## src/rtl/load_store_unit_if.sv

```systemverilog
`default_nettype none
// +-----------------------------------------------------------------------------+
// | Module   : load_store_unit_if                                               |
// | Brief    : Pipeline request/response and data-memory bus of the LSU.        |
// | Revision : 1.0                                                              |
// +-----------------------------------------------------------------------------+
interface load_store_unit_if;
    // Pipeline side
    logic        req;
    logic        we;
    logic [1:0]  size;
    logic        unsigned_ld;
    logic [31:0] addr;
    logic [31:0] wdata;
    logic        busy;
    logic        done;
    logic        err;
    logic [31:0] rdata;
    // Data-memory side
    logic [31:0] mem_address;
    logic [31:0] mem_write_data;
    logic        mem_write;
    logic        mem_read;
    logic [31:0] mem_read_data;

    // Master is the environment: the pipeline issuing requests plus the memory.
    modport master (
        output req, we, size, unsigned_ld, addr, wdata, mem_read_data,
        input  busy, done, err, rdata, mem_address, mem_write_data, mem_write, mem_read
    );

    modport slave (
        input  req, we, size, unsigned_ld, addr, wdata, mem_read_data,
        output busy, done, err, rdata, mem_address, mem_write_data, mem_write, mem_read
    );
endinterface
`default_nettype wire

```

## src/rtl/load_store_unit.sv

```systemverilog
`default_nettype none
// +-----------------------------------------------------------------------------+
// | Module   : load_store_unit                                                  |
// | Brief    : Byte/half/word load-store unit with read-modify-write sub-word   |
// |            stores and alignment/bounds checking.                            |
// | Revision : 1.0                                                              |
// +-----------------------------------------------------------------------------+
module load_store_unit #(
    parameter int unsigned ADDR_LIMIT = 1024
) (
    input  logic               clk,
    input  logic               rst_n,
    load_store_unit_if.slave   bus
);

    localparam logic [1:0]  c_SIZE_BYTE  = 2'b00;
    localparam logic [1:0]  c_SIZE_HALF  = 2'b01;
    localparam logic [1:0]  c_SIZE_WORD  = 2'b10;
    localparam logic [1:0]  c_SIZE_RSVD  = 2'b11;
    localparam logic [31:0] c_ADDR_LIMIT = 32'(ADDR_LIMIT);

    typedef enum logic [2:0] {
        S_IDLE   = 3'd0,
        S_LOAD   = 3'd1,
        S_STORE  = 3'd2,
        S_RMW_RD = 3'd3,
        S_RMW_WR = 3'd4,
        S_RESP   = 3'd5,
        S_ERR    = 3'd6
    } state_t;

    state_t      r_state;
    logic [1:0]  r_size;
    logic        r_unsigned;
    logic [1:0]  r_offset;
    logic [15:0] r_wdata_lo;

    logic        w_req_err;
    logic [7:0]  w_byte;
    logic [15:0] w_half;
    logic [31:0] w_load_data;
    logic [31:0] w_merged;

    always_comb begin
        w_req_err = 1'b0;
        if (bus.size == c_SIZE_RSVD)                              w_req_err = 1'b1;
        if ((bus.size == c_SIZE_HALF) && bus.addr[0])             w_req_err = 1'b1;
        if ((bus.size == c_SIZE_WORD) && (bus.addr[1:0] != 2'b00)) w_req_err = 1'b1;
        if (bus.addr >= c_ADDR_LIMIT)                             w_req_err = 1'b1;
    end

    // Little-endian lane pick for loads; sign fill unless a zero-extending load.
    always_comb begin
        w_byte = bus.mem_read_data[{r_offset, 3'b000} +: 8];
        w_half = bus.mem_read_data[{r_offset[1], 4'b0000} +: 16];
        case (r_size)
            c_SIZE_BYTE: w_load_data = {{24{~r_unsigned & w_byte[7]}}, w_byte};
            c_SIZE_HALF: w_load_data = {{16{~r_unsigned & w_half[15]}}, w_half};
            default:     w_load_data = bus.mem_read_data;
        endcase
    end

    // Captured memory word with only the addressed lane overwritten.
    always_comb begin
        w_merged = bus.mem_read_data;
        if (r_size == c_SIZE_BYTE) begin
            w_merged[{r_offset, 3'b000} +: 8] = r_wdata_lo[7:0];
        end else begin
            w_merged[{r_offset[1], 4'b0000} +: 16] = r_wdata_lo;
        end
    end

    // All outputs are registered and set on the edge that enters the state
    // they belong to, so they line up exactly with r_state.
    always_ff @(posedge clk or negedge rst_n) begin
        if (!rst_n) begin
            r_state            <= S_IDLE;
            r_size             <= 2'b00;
            r_unsigned         <= 1'b0;
            r_offset           <= 2'b00;
            r_wdata_lo         <= 16'h0000;
            bus.busy           <= 1'b0;
            bus.done           <= 1'b0;
            bus.err            <= 1'b0;
            bus.rdata          <= 32'h0000_0000;
            bus.mem_address    <= 32'h0000_0000;
            bus.mem_write_data <= 32'h0000_0000;
            bus.mem_write      <= 1'b0;
            bus.mem_read       <= 1'b0;
        end else begin
            bus.done      <= 1'b0;
            bus.err       <= 1'b0;
            bus.mem_write <= 1'b0;
            bus.mem_read  <= 1'b0;
            case (r_state)
                S_IDLE: begin
                    if (bus.req) begin
                        r_size     <= bus.size;
                        r_unsigned <= bus.unsigned_ld;
                        r_offset   <= bus.addr[1:0];
                        r_wdata_lo <= bus.wdata[15:0];
                        bus.busy   <= 1'b1;
                        if (w_req_err) begin
                            r_state  <= S_ERR;
                            bus.done <= 1'b1;
                            bus.err  <= 1'b1;
                        end else begin
                            bus.mem_address <= {bus.addr[31:2], 2'b00};
                            if (!bus.we) begin
                                r_state      <= S_LOAD;
                                bus.mem_read <= 1'b1;
                            end else if (bus.size == c_SIZE_WORD) begin
                                r_state            <= S_STORE;
                                bus.mem_write      <= 1'b1;
                                bus.mem_write_data <= bus.wdata;
                            end else begin
                                r_state      <= S_RMW_RD;
                                bus.mem_read <= 1'b1;
                            end
                        end
                    end
                end
                S_LOAD: begin
                    bus.rdata <= w_load_data;
                    bus.done  <= 1'b1;
                    r_state   <= S_RESP;
                end
                S_STORE: begin
                    bus.done <= 1'b1;
                    r_state  <= S_RESP;
                end
                S_RMW_RD: begin
                    bus.mem_write_data <= w_merged;
                    bus.mem_write      <= 1'b1;
                    r_state            <= S_RMW_WR;
                end
                S_RMW_WR: begin
                    bus.done <= 1'b1;
                    r_state  <= S_RESP;
                end
                S_RESP, S_ERR: begin
                    bus.busy <= 1'b0;
                    r_state  <= S_IDLE;
                end
                default: begin
                    bus.busy <= 1'b0;
                    r_state  <= S_IDLE;
                end
            endcase
        end
    end

endmodule
`default_nettype wire

```

## src/flat_wrapper.sv

```systemverilog
// flat-port wrapper written by rule: the top's interface ports become plain ports
module load_store_unit_flat 
#(
    parameter int unsigned ADDR_LIMIT = 1024
)
  (clk, rst_n, bus_req, bus_we, bus_size, bus_unsigned_ld, bus_addr, bus_wdata, bus_mem_read_data, bus_busy, bus_done, bus_err, bus_rdata, bus_mem_address, bus_mem_write_data, bus_mem_write, bus_mem_read);
  load_store_unit_if bus_i ();
  input  logic clk;
  input  logic rst_n;
  input wire logic [$bits(bus_i.req)-1:0] bus_req;
  input wire logic [$bits(bus_i.we)-1:0] bus_we;
  input wire logic [$bits(bus_i.size)-1:0] bus_size;
  input wire logic [$bits(bus_i.unsigned_ld)-1:0] bus_unsigned_ld;
  input wire logic [$bits(bus_i.addr)-1:0] bus_addr;
  input wire logic [$bits(bus_i.wdata)-1:0] bus_wdata;
  input wire logic [$bits(bus_i.mem_read_data)-1:0] bus_mem_read_data;
  output wire logic [$bits(bus_i.busy)-1:0] bus_busy;
  output wire logic [$bits(bus_i.done)-1:0] bus_done;
  output wire logic [$bits(bus_i.err)-1:0] bus_err;
  output wire logic [$bits(bus_i.rdata)-1:0] bus_rdata;
  output wire logic [$bits(bus_i.mem_address)-1:0] bus_mem_address;
  output wire logic [$bits(bus_i.mem_write_data)-1:0] bus_mem_write_data;
  output wire logic [$bits(bus_i.mem_write)-1:0] bus_mem_write;
  output wire logic [$bits(bus_i.mem_read)-1:0] bus_mem_read;
  assign bus_i.req = bus_req;
  assign bus_i.we = bus_we;
  assign bus_i.size = bus_size;
  assign bus_i.unsigned_ld = bus_unsigned_ld;
  assign bus_i.addr = bus_addr;
  assign bus_i.wdata = bus_wdata;
  assign bus_i.mem_read_data = bus_mem_read_data;
  assign bus_busy = bus_i.busy;
  assign bus_done = bus_i.done;
  assign bus_err = bus_i.err;
  assign bus_rdata = bus_i.rdata;
  assign bus_mem_address = bus_i.mem_address;
  assign bus_mem_write_data = bus_i.mem_write_data;
  assign bus_mem_write = bus_i.mem_write;
  assign bus_mem_read = bus_i.mem_read;
  load_store_unit #(.ADDR_LIMIT(ADDR_LIMIT)) u_core (.clk(clk), .rst_n(rst_n), .bus(bus_i));
endmodule
```

## config.mk

```make
export PLATFORM = asap7
export DESIGN_NAME = load_store_unit_flat
export DESIGN_NICKNAME = d
export VERILOG_FILES = /design/src/rtl/load_store_unit_if.sv /design/src/rtl/load_store_unit.sv /design/src/flat_wrapper.sv
export SDC_FILE = /design/constraint.sdc
export NUM_CORES = 1
export LEC_CHECK = 0
export ABC_AREA = 1
export BUFFER_PORTS_ARGS = -buffer_cell BUFx2_ASAP7_75t_R
export CORE_MARGIN = 2.5
export CORE_UTILIZATION = 55
export CORNER = TC
export DETAILED_ROUTE_END_ITERATION = 10
export GPL_TIMING_DRIVEN = 0
export PLACE_DENSITY = 0.83
export SYNTH_ARGS = -nofsm -noshare
export SYNTH_HDL_FRONTEND = slang
export SYNTH_SLANG_ARGS = --single-unit
```

## constraint.sdc

```tcl
# times in ps, capacitances in fF
create_clock -name clk -period 370 [get_ports clk]
set_input_delay 18.5 -clock clk [delete_from_list [all_inputs] [get_ports clk]]
set_output_delay 18.5 -clock clk [all_outputs]
set_load 3 [all_outputs]
```

# After elaboration in Yosys (flattened, before gate mapping)

Cells that the tools add are included.

Add/subtract/negate cells: 2
Bitwise gates (word level): 5
Reduce and logical (&&, ||, !) cells: 12
Shift-type cells: 6
Mux-type cells: 34
Magnitude comparators: 1
Eq/ne operators: 12

Operators by type and width:

| operator                  | count |
|---|---|
| $mux W32                  | 5 |
| $pmux W32 S2              | 2 |
| $bwmux W32                | 2 |
| $ge A32 B11 Y1 const B    | 1 |
| $shift A16 B7 Y32 const A | 1 |
| $shift A8 B7 Y32 const A  | 1 |
| $shiftx A16 B7 Y32        | 1 |
| $shiftx A32 B6 Y16        | 1 |
| $shiftx A32 B6 Y8         | 1 |
| $shiftx A8 B7 Y32         | 1 |
| $mux W1                   | 18 |
| $neg A5 Y7                | 2 |
| $mux W3                   | 3 |
| $pmux W3 S3               | 1 |
| $eq A3 B2 Y1 const B      | 2 |
| $ne A2 B2 Y1 const B      | 3 |
| $pmux W1 S2               | 3 |
| $reduce_and A5 Y1         | 1 |
| $eq A2 B1 Y1 const B      | 2 |
| $eq A2 B2 Y1 const B      | 2 |
| $reduce_and A2 Y1         | 2 |
| $reduce_bool A2 Y1        | 2 |
| $reduce_or A4 Y1          | 1 |
| $eq A3 B1 Y1 const B      | 1 |
| other kinds (9)           | 13 |

Output and inout port bits: 101
Word-level logic and storage cells: 85
Register bits: 123
Input bits: 103

# Depth between registers and ports, before layout

Gate-level depths: netlist of the first run.

Word-level depth: 8
Mapped depth: 10
Depth with buffers taken out: 7

# Least setup slack after synthesis of the first run

No wires, ideal clock.

Path kind: flip-flop to flip-flop
Start: register u_core.r_state[1]
End: register, netlist name u_core.bus.mem_write_data[3]
Cell stages (with the launch flop): 11
Library setup time: 23.1 ps
Path buffers: 3
Clock period less this slack: 278.1 ps
Setup slack: 91.9 ps
Arrival: 254.9 ps
Data required time: 346.9 ps
Path through: DFFASRHQNx1 INVx1 AND3x1 BUFx3 INVx1 AOI21x1 BUFx4f INVx4 BUFx12f OAI21x1 NAND2x1

Longest elaborated chain between the ends: 3
Elaborated cells between the ends (all ways): 9
Those cells by class: eq/ne (5); mux (1); reduce/logical (3)

Ends and longest elaborated chain:

| what                                             | line                   | source |
|---|---|---|
| start, declared                                  | load_store_unit.sv:32  | `state_t r_state;` |
| start signal, assigned                           | load_store_unit.sv:77  | `r_state <= S_IDLE;` |
| start signal, assigned                           | load_store_unit.sv:104 | `r_state <= S_ERR;` |
| start signal, assigned                           | load_store_unit.sv:110 | `r_state <= S_LOAD;` |
| $logic_not A3 Y1 or $eq A3 B2 Y1 (tied branches) | load_store_unit.sv:95  | `case (r_state)` |
| $ne A2 B2 Y1 (no line) (tied with other cells)   | --                     |  |
| $reduce_and A5 Y1 (no line)                      | --                     |  |

Several ways; a longest one is shown, not always the timed one.
A chain may end at the register's enable or synchronous reset.

# Worst setup path after layout of the first run

Start: register u_core.r_offset[1]
End: register, netlist name u_core.bus.rdata[1]

Longest elaborated chain between the ends: 2
Elaborated cells between the ends (all ways): 3
Those cells by class: shift (2); mux (1)

Ends and longest elaborated chain:

| what                                                    | line                                         | source |
|---|---|---|
| start, declared                                         | load_store_unit.sv:35                        | `logic [1:0] r_offset;` |
| start signal, assigned                                  | load_store_unit.sv:100                       | `r_offset <= bus.addr[1:0];` |
| $shiftx A32 B6 Y16 or $shiftx A32 B6 Y8 (tied branches) | load_store_unit.sv:55, load_store_unit.sv:54 |  |
| $pmux W32 S2 *                                          | load_store_unit.sv:56                        | `case (r_size)` |

Mark *: on every way between the ends. The rest lies on a longest branch, timed or not.

==> results of run 1 <==
## state kept, by name, summed over array words and instances (netlist names)
name                       count
u_core.bus.busy                1
u_core.bus.done                1
u_core.bus.err                 1
u_core.bus.mem_address        30
u_core.bus.mem_read            1
u_core.bus.mem_write           1
u_core.bus.mem_write_data     32
u_core.bus.rdata              32
u_core.r_offset                2
u_core.r_size                  2
u_core.r_state                 3
u_core.r_unsigned              1
u_core.r_wdata_lo             16
## area by class of cell
cell class,count,area [um^2]
Tap cell,108,3.149
Multi-Input combinational cell,604,63.28
Clock buffer,18,3.572
Inverter,158,7.013
Tie cell,125,5.468
Timing Repair Buffer,386,28.90
Buffer,63,5.540
Fill cell,974,50.16
Sequential cell,123,46.63
Clock inverter,14,2.814
## per-stage QoR
stage / cell area, um^2 / total power (uW) / utilization (%) / hold WS (ps) / cells
detailed placement: 146.6 / 2107 / 67.72 / 36.80 / 1384
global route: 166.4 / 2712 / 76.84 / 0.2220 / 1599
CTS: 166.0 / 2609 / 76.67 / 0.06180 / 1594
finish: 166.4 / 2629 / 76.84 / 0.6288 / 1599
global placement: 145.7 / 2090 / 67.31 / 43.02 / 1382
floorplan: 127.9 / 1807 / - / -2.663 / 1073
## layout by cell type, fill, tap and decap left out, drive strengths merged
| master | netlist | final |
|---|---|---|
| BUF | 63 | 467 |
| INV | 158 | 166 |
| DFFASRHQN | 123 | 123 |
| TIEHI | 1 | 123 |
| NOR2 | 121 | 121 |
| NAND2 | 117 | 117 |
| OAI21 | 111 | 111 |
| AOI21 | 61 | 61 |
| AO21 | 54 | 54 |
| NAND3 | 41 | 41 |
| OA21 | 34 | 34 |
| AND3 | 25 | 25 |
| AOI22 | 18 | 18 |
| AO22 | 7 | 7 |
| AND2 | 6 | 6 |
| OA211 | 6 | 6 |
| CKINVDC | 0 | 6 |
| TIELO | 1 | 2 |
| NOR3 | 1 | 1 |
| OAI22 | 1 | 1 |
| AOI211 | 1 | 1 |
## where the power goes
| group | internal (uW) | total (uW) | switching (uW) |
|---|---|---|---|
| Combinational | 569 | 1540 | 966 |
| Sequential | 577 | 661 | 84.5 |
| Clock | 226 | 433 | 207 |
## repair_timing
action	CTS	global route
hold endpoints to repair	141	5
hold buffers	178	5
setup buffers	0	0
## cell families after synthesis
kind of cell	after synthesis	share of synthesized area (%)
simple gates	311	24.85
compound gates	293	26.78
buf+inv	221	10.24
flops	123	38.05
other cells	2	0.07139
## worst max-delay path, stage by stage, from the launching register on
cell         delay, ps
DFFASRHQNx1         54
BUFx2               30
BUFx3               31
BUFx2               45
NOR2x1              37
AO22x1              37
BUFx2               21
NAND2x1             10
BUFx2               25
AOI22x1             11
BUFx2               25
## worst max-delay path by stage
| stage | start | end | slack (ps) | depth (start not counted) |
|---|---|---|---|---|
| 2_1_floorplan | u_core.r_state[1]$_DFFE_PN0P_ | u_core.bus.mem_write_data[3]$_DFFE_PN0P_ | 92 | 10 |
| 3_3_place_gp | u_core.r_state[1]$_DFFE_PN0P_ | u_core.bus.mem_write_data[14]$_DFFE_PN0P_ | 68 | 8 |
| 3_5_place_dp | u_core.r_state[1]$_DFFE_PN0P_ | u_core.bus.mem_write_data[9]$_DFFE_PN0P_ | 64 | 10 |
| 4_1_cts | u_core.r_offset[1]$_DFFE_PN0P_ | u_core.bus.rdata[2]$_DFFE_PN0P_ | 47 | 10 |
| 5_1_grt | u_core.r_offset[1]$_DFFE_PN0P_ | u_core.bus.rdata[1]$_DFFE_PN0P_ | 26 | 10 |
| 6_report | u_core.r_offset[1]$_DFFE_PN0P_ | u_core.bus.rdata[1]$_DFFE_PN0P_ | 35 | 10 |
## layer usage
| metal | global-route usage (%) | vias up | part of all wire [%] |
|---|---|---|---|
| M1 | - | 3962 | - |
| M2 | 22.21 | 5661 | 29 |
| M3 | 23.33 | 1020 | 49 |
| M4 | 5.212 | 196 | 16 |
| M5 | 3.915 | 2 | 6.2 |
| M6 | 0 | 0 | 0 |
| M7 | 0 | - | 0 |
==> flow_summary.toml, run 1 <==
[hold_path]
hold_path.class = "in -> reg"
min_from = "bus_wdata[8]"
min_to = "u_core.bus.mem_write_data[8]$_DFFE_PN0P_"
hold_depth = 6

[detailed_routing]
drc = 0
routed_wl_mm = 3.739
firstDrtPassIters = 4
vias_per_cell = 6.780
wl_m3_mm = 1.821
wl_per_cell_um = 2.338
routedLengthm2_mm = 1.088
drtIter0Drc = 262
wl_m4_um = 598
ant_nets = 0
via_count = 10841

[cells_and_area]
diodes = 0
syn_to_final_growth_pct = 35.75
design.final.nets = 1581
drive_gt1_share_pct = 35.88

[sta]
maxSlewHeadroom_pct = 53.83
setup_ws_ps = 35.13
clock_skew_ps = 5.188
maxSlewViolCount = 0
hold_viol = 0
fin_tns_setup_ps = 0
setup_viol = 0
period_minus_slack_ps = 334.9
rsz0062_at_grt = "no"
fin_crit_sh_pct = 90.51
fmax_ghz = 2.986
tightest_slew_ps = 147.7

[setup_path]
r2r_cells = 10
reg2reg_to = "u_core.bus.rdata[1]$_DFFE_PN0P_"
worstPathMaxFanout = 10
cp-start-kind = "flip-flop"
arrival_ps = 413
r2r-start = "u_core.r_offset[1]$_DFFE_PN0P_"
crit_type = "reg -> reg"
required_ps = 448
cp-end-kind = "flip-flop"
rrSetupSlack_ps = 35

[placed_design]
gp_congestion = 0.5922
pre_cts_ws_ps = 63.60
dp_hpwl_mm = 2.736
portBuffers = 201

[clock_tree]
clock_path_buffers = 2
clk_latency_ps = 85
clkSlewWorstSetupHoldPaths_ps = 16
htreeDepth = 4
numCtsBuffers = 17
cts_resized = 0
clockRootBuffer = "BUFx4"
cts_tree = "done"
clock-sinks = 123

[synth]
ys.flop_type = "DFFASRHQNx1"
synth_area_leader_cell = "DFFASRHQNx1"
avgSynthCellArea_um2 = 0.1290
ys_seq_area_share_pct = 38.05
ys_ff_latch = 123
synth_top_area_share_pct = 38.05
synth_most_common_cell = "INVx1"
synth_warnings = 1
synth_cell_types = 29
synthArstFlopShare_pct = 100.0
synth.area.top_cells = "DFFASRHQNx1 (38%), OAI21x1 (11%), NOR2x1 (8.6%), NAND2x1 (8.1%), AOI21x1 (5.8%)"
ys_top_cells_by_count = "INVx1 (154), DFFASRHQNx1 (123), NOR2x1 (121)"
syn-cell-area_um2 = 122.5
synthCells = 950

[die]
rows = 54
dieArea_um2 = 397.0
start_util_pct = 56.60
io_pins = 204
die_h_um = 19.93
core-area_um2 = 216.5
die_w_um = 19.93

[global_routing]
grt_max_degree = 52
grt_pass1_vias = 10125
grt_usage_pct = 11.22
grt_pass1_wl_mm = 5.566
grt_overflow = 0

[power_and_ir_drop]
leakagePower_uw = 0.1220
ir_worst_vdd_mv = 6.225
power_density_nw_per_um2 = 15810

[outcome]
outcome = "finished, final reports clean"

[run]
cap_violations = 0
Note: power is estimated with default switching activity, not from simulation.
==> run 2, diff against run 1 <==
Settings changed: CAP_MARGIN set to 20, CORE_MARGIN 2.5 to 1.2.
==> run 2 against run 1 <==
Compared with the run above: the flow now finishes with violations (hold timing); first-iteration DRC count decreased by 14%; non-clock buffer count increased by 3; sequential cell count unchanged; largest cell class unchanged; register-to-register slack about the same; fmax decreased by 0.39%; via count decreased by 0.58%; worst setup slack got worse by 1.3 ps; largest power group unchanged; power decreased by 0.50%.
==> flow_summary.toml, run 2 (synthesized netlist as in run 1, its figures left out) <==
[global_routing]
grt_pass1_wl_mm = 5.202
grt_max_degree = 52
grt_usage_pct = 13.63
grt_pass1_vias = 9987
grt_overflow = 0

[hold_path]
min_to = "u_core.bus.mem_write_data[4]$_DFFE_PN0P_"
min_from = "bus_wdata[4]"
hold_path.class = "in -> reg"
hold_depth = 6

[cells_and_area]
multi_input_area_um2 = 63.28
drive_gt1_share_pct = 36.01
final_util_pct = 76.82
register_area_um2 = 46.63
design.final.nets = 1584
final_common_cell = "BUFx2"
final_cells = 1602
fill_cells = 994
syn_to_final_growth_pct = 35.73
diodes = 0
mostFrequentLayoutCells = "BUFx2 (432), INVx1 (154), DFFASRHQNx1 (123), TIEHIx1 (123), NOR2x1 (121)"
top_regs = "u_core.bus.mem_write_data x32, u_core.bus.rdata x32, u_core.bus.mem_address x30"

[placed_design]
portBuffers = 201
pre_cts_ws_ps = 63.32
gp_congestion = 0.6252
dp_hpwl_mm = 2.496
dp.cells = 1384

[detailed_routing]
via_count = 10778
drtIter0Drc = 226
routed_wl_mm = 3.396
firstDrtPassIters = 4
drc = 0
ant_nets = 0
vias_per_cell = 6.728
wl_per_cell_um = 2.120

[sta]
maxSlewHeadroom_pct = 52.70
fin_tns_setup_ps = 0
hold_slack_ps = -0.09108
setup_viol = 0
tightest_slew_ps = 151.4
maxSlewViolCount = 0
fmax_ghz = 2.975
setup_ws_ps = 33.84
hold_viol = 1
rsz0062_at_grt = "no"
fin_crit_sh_pct = 90.86
clock_skew_ps = 7.279
period_minus_slack_ps = 336.2

[outcome]
outcome = "finished, violations left"
violations = "hold timing"

[die]
core-area_um2 = 216.5
die_h_um = 17.33
start_util_pct = 56.60
io_pins = 204
dieArea_um2 = 300.2
rows = 54
die_w_um = 17.33

[power_and_ir_drop]
power_uw = 2616
leakagePower_uw = 0.1223
ir_worst_vdd_mv = 6.700
power_density_nw_per_um2 = 15730

[setup_path]
required_ps = 448
crit_type = "reg -> reg"
worstPathMaxFanout = 10
reg2reg_to = "u_core.bus.rdata[6]$_DFFE_PN0P_"
r2r-start = "u_core.r_offset[1]$_DFFE_PN0P_"
cp-start-kind = "flip-flop"
cp-end-kind = "flip-flop"
rrSetupSlack_ps = 34
r2r_cells = 10
arrival_ps = 414

[clock_tree]
cts_tree = "done"
clockRootBuffer = "BUFx4"
numCtsBuffers = 17
cts_setup_buffers = 0
htreeDepth = 4
clk_latency_ps = 87
clock-sinks = 123
clkSlewWorstSetupHoldPaths_ps = 18
clock_path_buffers = 2

[run]
cap_violations = 0
[run 2: cell types whose count changed in the layout (fill, tap and decap cells not counted), sizes merged]
| cell | previous run | this run |
|---|---|---|
| CKINVDC | 6 | 5 |
| INV | 166 | 167 |
| BUF | 467 | 470 |
[run 2: worst max path at each step]
stage	slack [ps]	cells after the start	end	from
2_1_floorplan	92	10	u_core.bus.mem_write_data[3]$_DFFE_PN0P_	u_core.r_state[1]$_DFFE_PN0P_
3_3_place_gp	67	10	u_core.bus.mem_write_data[4]$_DFFE_PN0P_	u_core.r_state[1]$_DFFE_PN0P_
3_5_place_dp	63	10	u_core.bus.mem_write_data[12]$_DFFE_PN0P_	u_core.r_state[1]$_DFFE_PN0P_
4_1_cts	44	10	u_core.bus.rdata[1]$_DFFE_PN0P_	u_core.r_offset[1]$_DFFE_PN0P_
5_1_grt	31	10	u_core.bus.rdata[6]$_DFFE_PN0P_	u_core.r_offset[1]$_DFFE_PN0P_
6_report	34	10	u_core.bus.rdata[6]$_DFFE_PN0P_	u_core.r_offset[1]$_DFFE_PN0P_
[run 2: worst max-delay path, cell delays in order, from the launching register on]
cell,delay (ps)
DFFASRHQNx1,55
BUFx2,30
BUFx3,31
BUFx2,46
NOR2x1,37
AO22x1,36
BUFx2,20
NAND2x1,11
BUFx2,25
AOI22x1,10
BUFx2,24
[run 2: what timing repair did]
| action | in CTS | in global routing |
|---|---|---|
| hold endpoints to repair | 142 | 7 |
| gates resized for setup | 0 | 0 |
| hold buffers | 179 | 7 |
[run 2: cell type report]
cell class                 instances  share of cell area (%)
buffer                            63                   3.331
multi-input combinational        604                   38.04
clock inverter                    14                   1.560
inverter                         158                   4.216
tie                              125                   3.287
tap                              108                   1.893
sequential                       123                   28.03
timing repair buffer             389                   17.51
clock buffer                      18                   2.130
[run 2: power by group]
part           switching, uW  internal [uW]  total [uW]
sequential              84.7            576         661
clock                    205            223         428
combinational            956            571        1530
total                   1250           1370        2620
[run 2: per-layer routing]
| metal | vias to the layer above | GRT usage, % | wire (um) |
|---|---|---|---|
| M6 | 2 | 0 | 0 |
| M7 | - | 0 | 0 |
| M2 | 5626 | 28.46 | 1037 |
| M3 | 1002 | 28.98 | 1726 |
| M1 | 3968 | - | - |
| M4 | 178 | 5.004 | 472 |
| M5 | 2 | 4.099 | 160 |
[run 2: through the flow]
stage               hold WS, ps  instance area [um^2]
floorplan                -2.663                 127.9
global placement          42.89                 145.7
detailed placement        36.65                 146.6
CTS                     0.08619                 165.8
global route             0.1096                 166.3
finish                 -0.09108                 166.3
==> run 3, diff against run 2 <==
Settings changed: CORE_UTILIZATION 55 to 51, PLACE_DENSITY 0.83 to 0.81.
Clock period 370 ps to 285 ps, I/O delays scaled along.
==> run 3 against run 2 <==
Compared with the run above: clock power increased by 28%; critical path depth down 2; cell count increased by 1.2%; cell area is 0.78% higher; first-iteration DRC count is 31% lower; power is 30% higher; the flow now finishes without violations; critical path type unchanged; sequential power rose by 30%.
==> flow_summary.toml, run 3 (synthesized netlist as in run 1, its figures left out) <==
[sta]
hold_viol = 0
setup_ws_ps = 4.238
clock_skew_ps = 4.826
fmax_ghz = 3.562
maxSlewViolCount = 0
fin_crit_sh_pct = 98.51
setup_viol = 0
period_minus_slack_ps = 280.8
tightest_slew_ps = 134.3
hold_slack_ps = 0.02980
maxSlewHeadroom_pct = 58.03
rsz0062_at_grt = "yes"

[cells_and_area]
syn_to_final_growth_pct = 36.79
drive_gt1_share_pct = 36.91
design.final.nets = 1600
final_common_cell = "BUFx2"
register_area_um2 = 46.63
mostFrequentLayoutCells = "BUFx2 (425), INVx1 (152), DFFASRHQNx1 (123), TIEHIx1 (123), NOR2x1 (119)"
multi_input_area_um2 = 63.50
fill_cells = 1118
final_util_pct = 71.78
top_regs = "u_core.bus.mem_write_data x32, u_core.bus.rdata x32, u_core.bus.mem_address x30"
diodes = 0

[clock_tree]
clock-sinks = 123
clk_latency_ps = 84
cts_tree = "done"
numCtsBuffers = 17
htreeDepth = 4
clockRootBuffer = "BUFx4"
clkSlewWorstSetupHoldPaths_ps = 16
clock_path_buffers = 2

[die]
rows = 56
start_util_pct = 52.48
die_w_um = 17.90
core-area_um2 = 233.5
io_pins = 204
dieArea_um2 = 320.4
die_h_um = 17.90

[detailed_routing]
vias_per_cell = 6.492
ant_nets = 0
drtIter0Drc = 155
drc = 0
routed_wl_mm = 3.390
via_count = 10524
firstDrtPassIters = 3
wl_per_cell_um = 2.091

[placed_design]
pre_cts_ws_ps = -25.25
gp_congestion = 0.5908
dp_hpwl_mm = 2.521
portBuffers = 201

[setup_path]
slowest_delay_ps = 68
worstPathMaxFanout = 10
arrival_ps = 344
cp-end-kind = "flip-flop"
slowest_stage = "DFFASRHQNx1"
cp-start-kind = "flip-flop"
required_ps = 349
path_cells = "AND3x4 -> INVx1 -> NOR2x1 -> AOI21x1 -> BUFx6f -> BUFx12f -> NAND3x1 -> NAND2x1"
crit_type = "reg -> reg"

[global_routing]
use_m4_pct = 4.320
grt_max_degree = 58
use_m3_pct = 27.10
grt_pass1_vias = 9894
grt_pass1_wl_mm = 5.193
busiest_layer = "M2"
grtUsagem2_pct = 27.40
grt_usage_pct = 12.74
grt_overflow = 0

[run]
cap_violations = 0

[power_and_ir_drop]
power_density_nw_per_um2 = 20310
leakagePower_uw = 0.1269
power_uw = 3405
ir_worst_vdd_mv = 7.543

[outcome]
outcome = "finished, final reports clean"

[hold_path]
hold_path.class = "in -> reg"
## run 3: metal layers
| metal | wire, um | up-vias |
|---|---|---|
| M7 | 0 | - |
| M6 | 0 | 0 |
| M5 | 125 | 0 |
| M4 | 440 | 119 |
| M3 | 1748 | 804 |
| M2 | 1075 | 5602 |
| M1 | - | 3999 |
## run 3: repair_timing
action	4_1_cts	5_1_grt
hold endpoints to repair	209	10
hold buffers	178	10
endpoints found under the setup margin	51	45
pin swaps	2	3
gates resized for setup	14	16
setup buffers	6	8
## run 3: worst max-delay path, delay by kind of cell, from the launching register on
kind / cells / cell delay [ps]
AO/OA/AOI/OAI: 1 / 19
buffers and inverters: 3 / 72
flip-flops: 1 / 68
AND/OR/NAND/NOR: 4 / 95
## run 3: final timing paths
kind	slack [ps]	endpoint	depth (start not counted)	start
max in group asynchronous	228	u_core.bus.mem_address[12]$_DFFE_PN0P_	5	rst_n
min in group asynchronous	2	u_core.bus.mem_write_data[25]$_DFFE_PN0P_	5	rst_n
max	4	u_core.bus.mem_write_data[14]$_DFFE_PN0P_	8	u_core.r_state[2]$_DFFE_PN0P_
min reg2reg	56	u_core.bus.busy$_DFFE_PN0P_	1	u_core.bus.busy$_DFFE_PN0P_
min	0.03	u_core.bus.mem_write_data[0]$_DFFE_PN0P_	6	bus_mem_read_data[0]
max reg2reg	4	u_core.bus.mem_write_data[14]$_DFFE_PN0P_	8	u_core.r_state[2]$_DFFE_PN0P_
## run 3: per-stage QoR
stage,area (um^2),TNS [ps],instances
after floorplan,127.9,0,1073
after global placement,145.8,-649.3,1386
after detailed placement,146.7,-810.1,1388
after CTS,165.8,-0.3848,1603
after global routing,167.6,-40.96,1621
final,167.6,0,1621
## run 3: layout make-up
type	count	area share, %
multi-input combinational	604	37.88
clock buffer	22	2.566
inverter	158	4.279
clock inverter	9	0.4349
buffer	63	3.592
timing repair buffer	405	18.22
sequential	123	27.82
tie	125	3.262
tap	112	1.948
## run 3: power breakdown
| part | internal, uW | switching (uW) | total, uW |
|---|---|---|---|
| clock | 322 | 225 | 547 |
| sequential | 749 | 110 | 859 |
| combinational | 758 | 1240 | 2000 |
| total | 1830 | 1580 | 3410 |
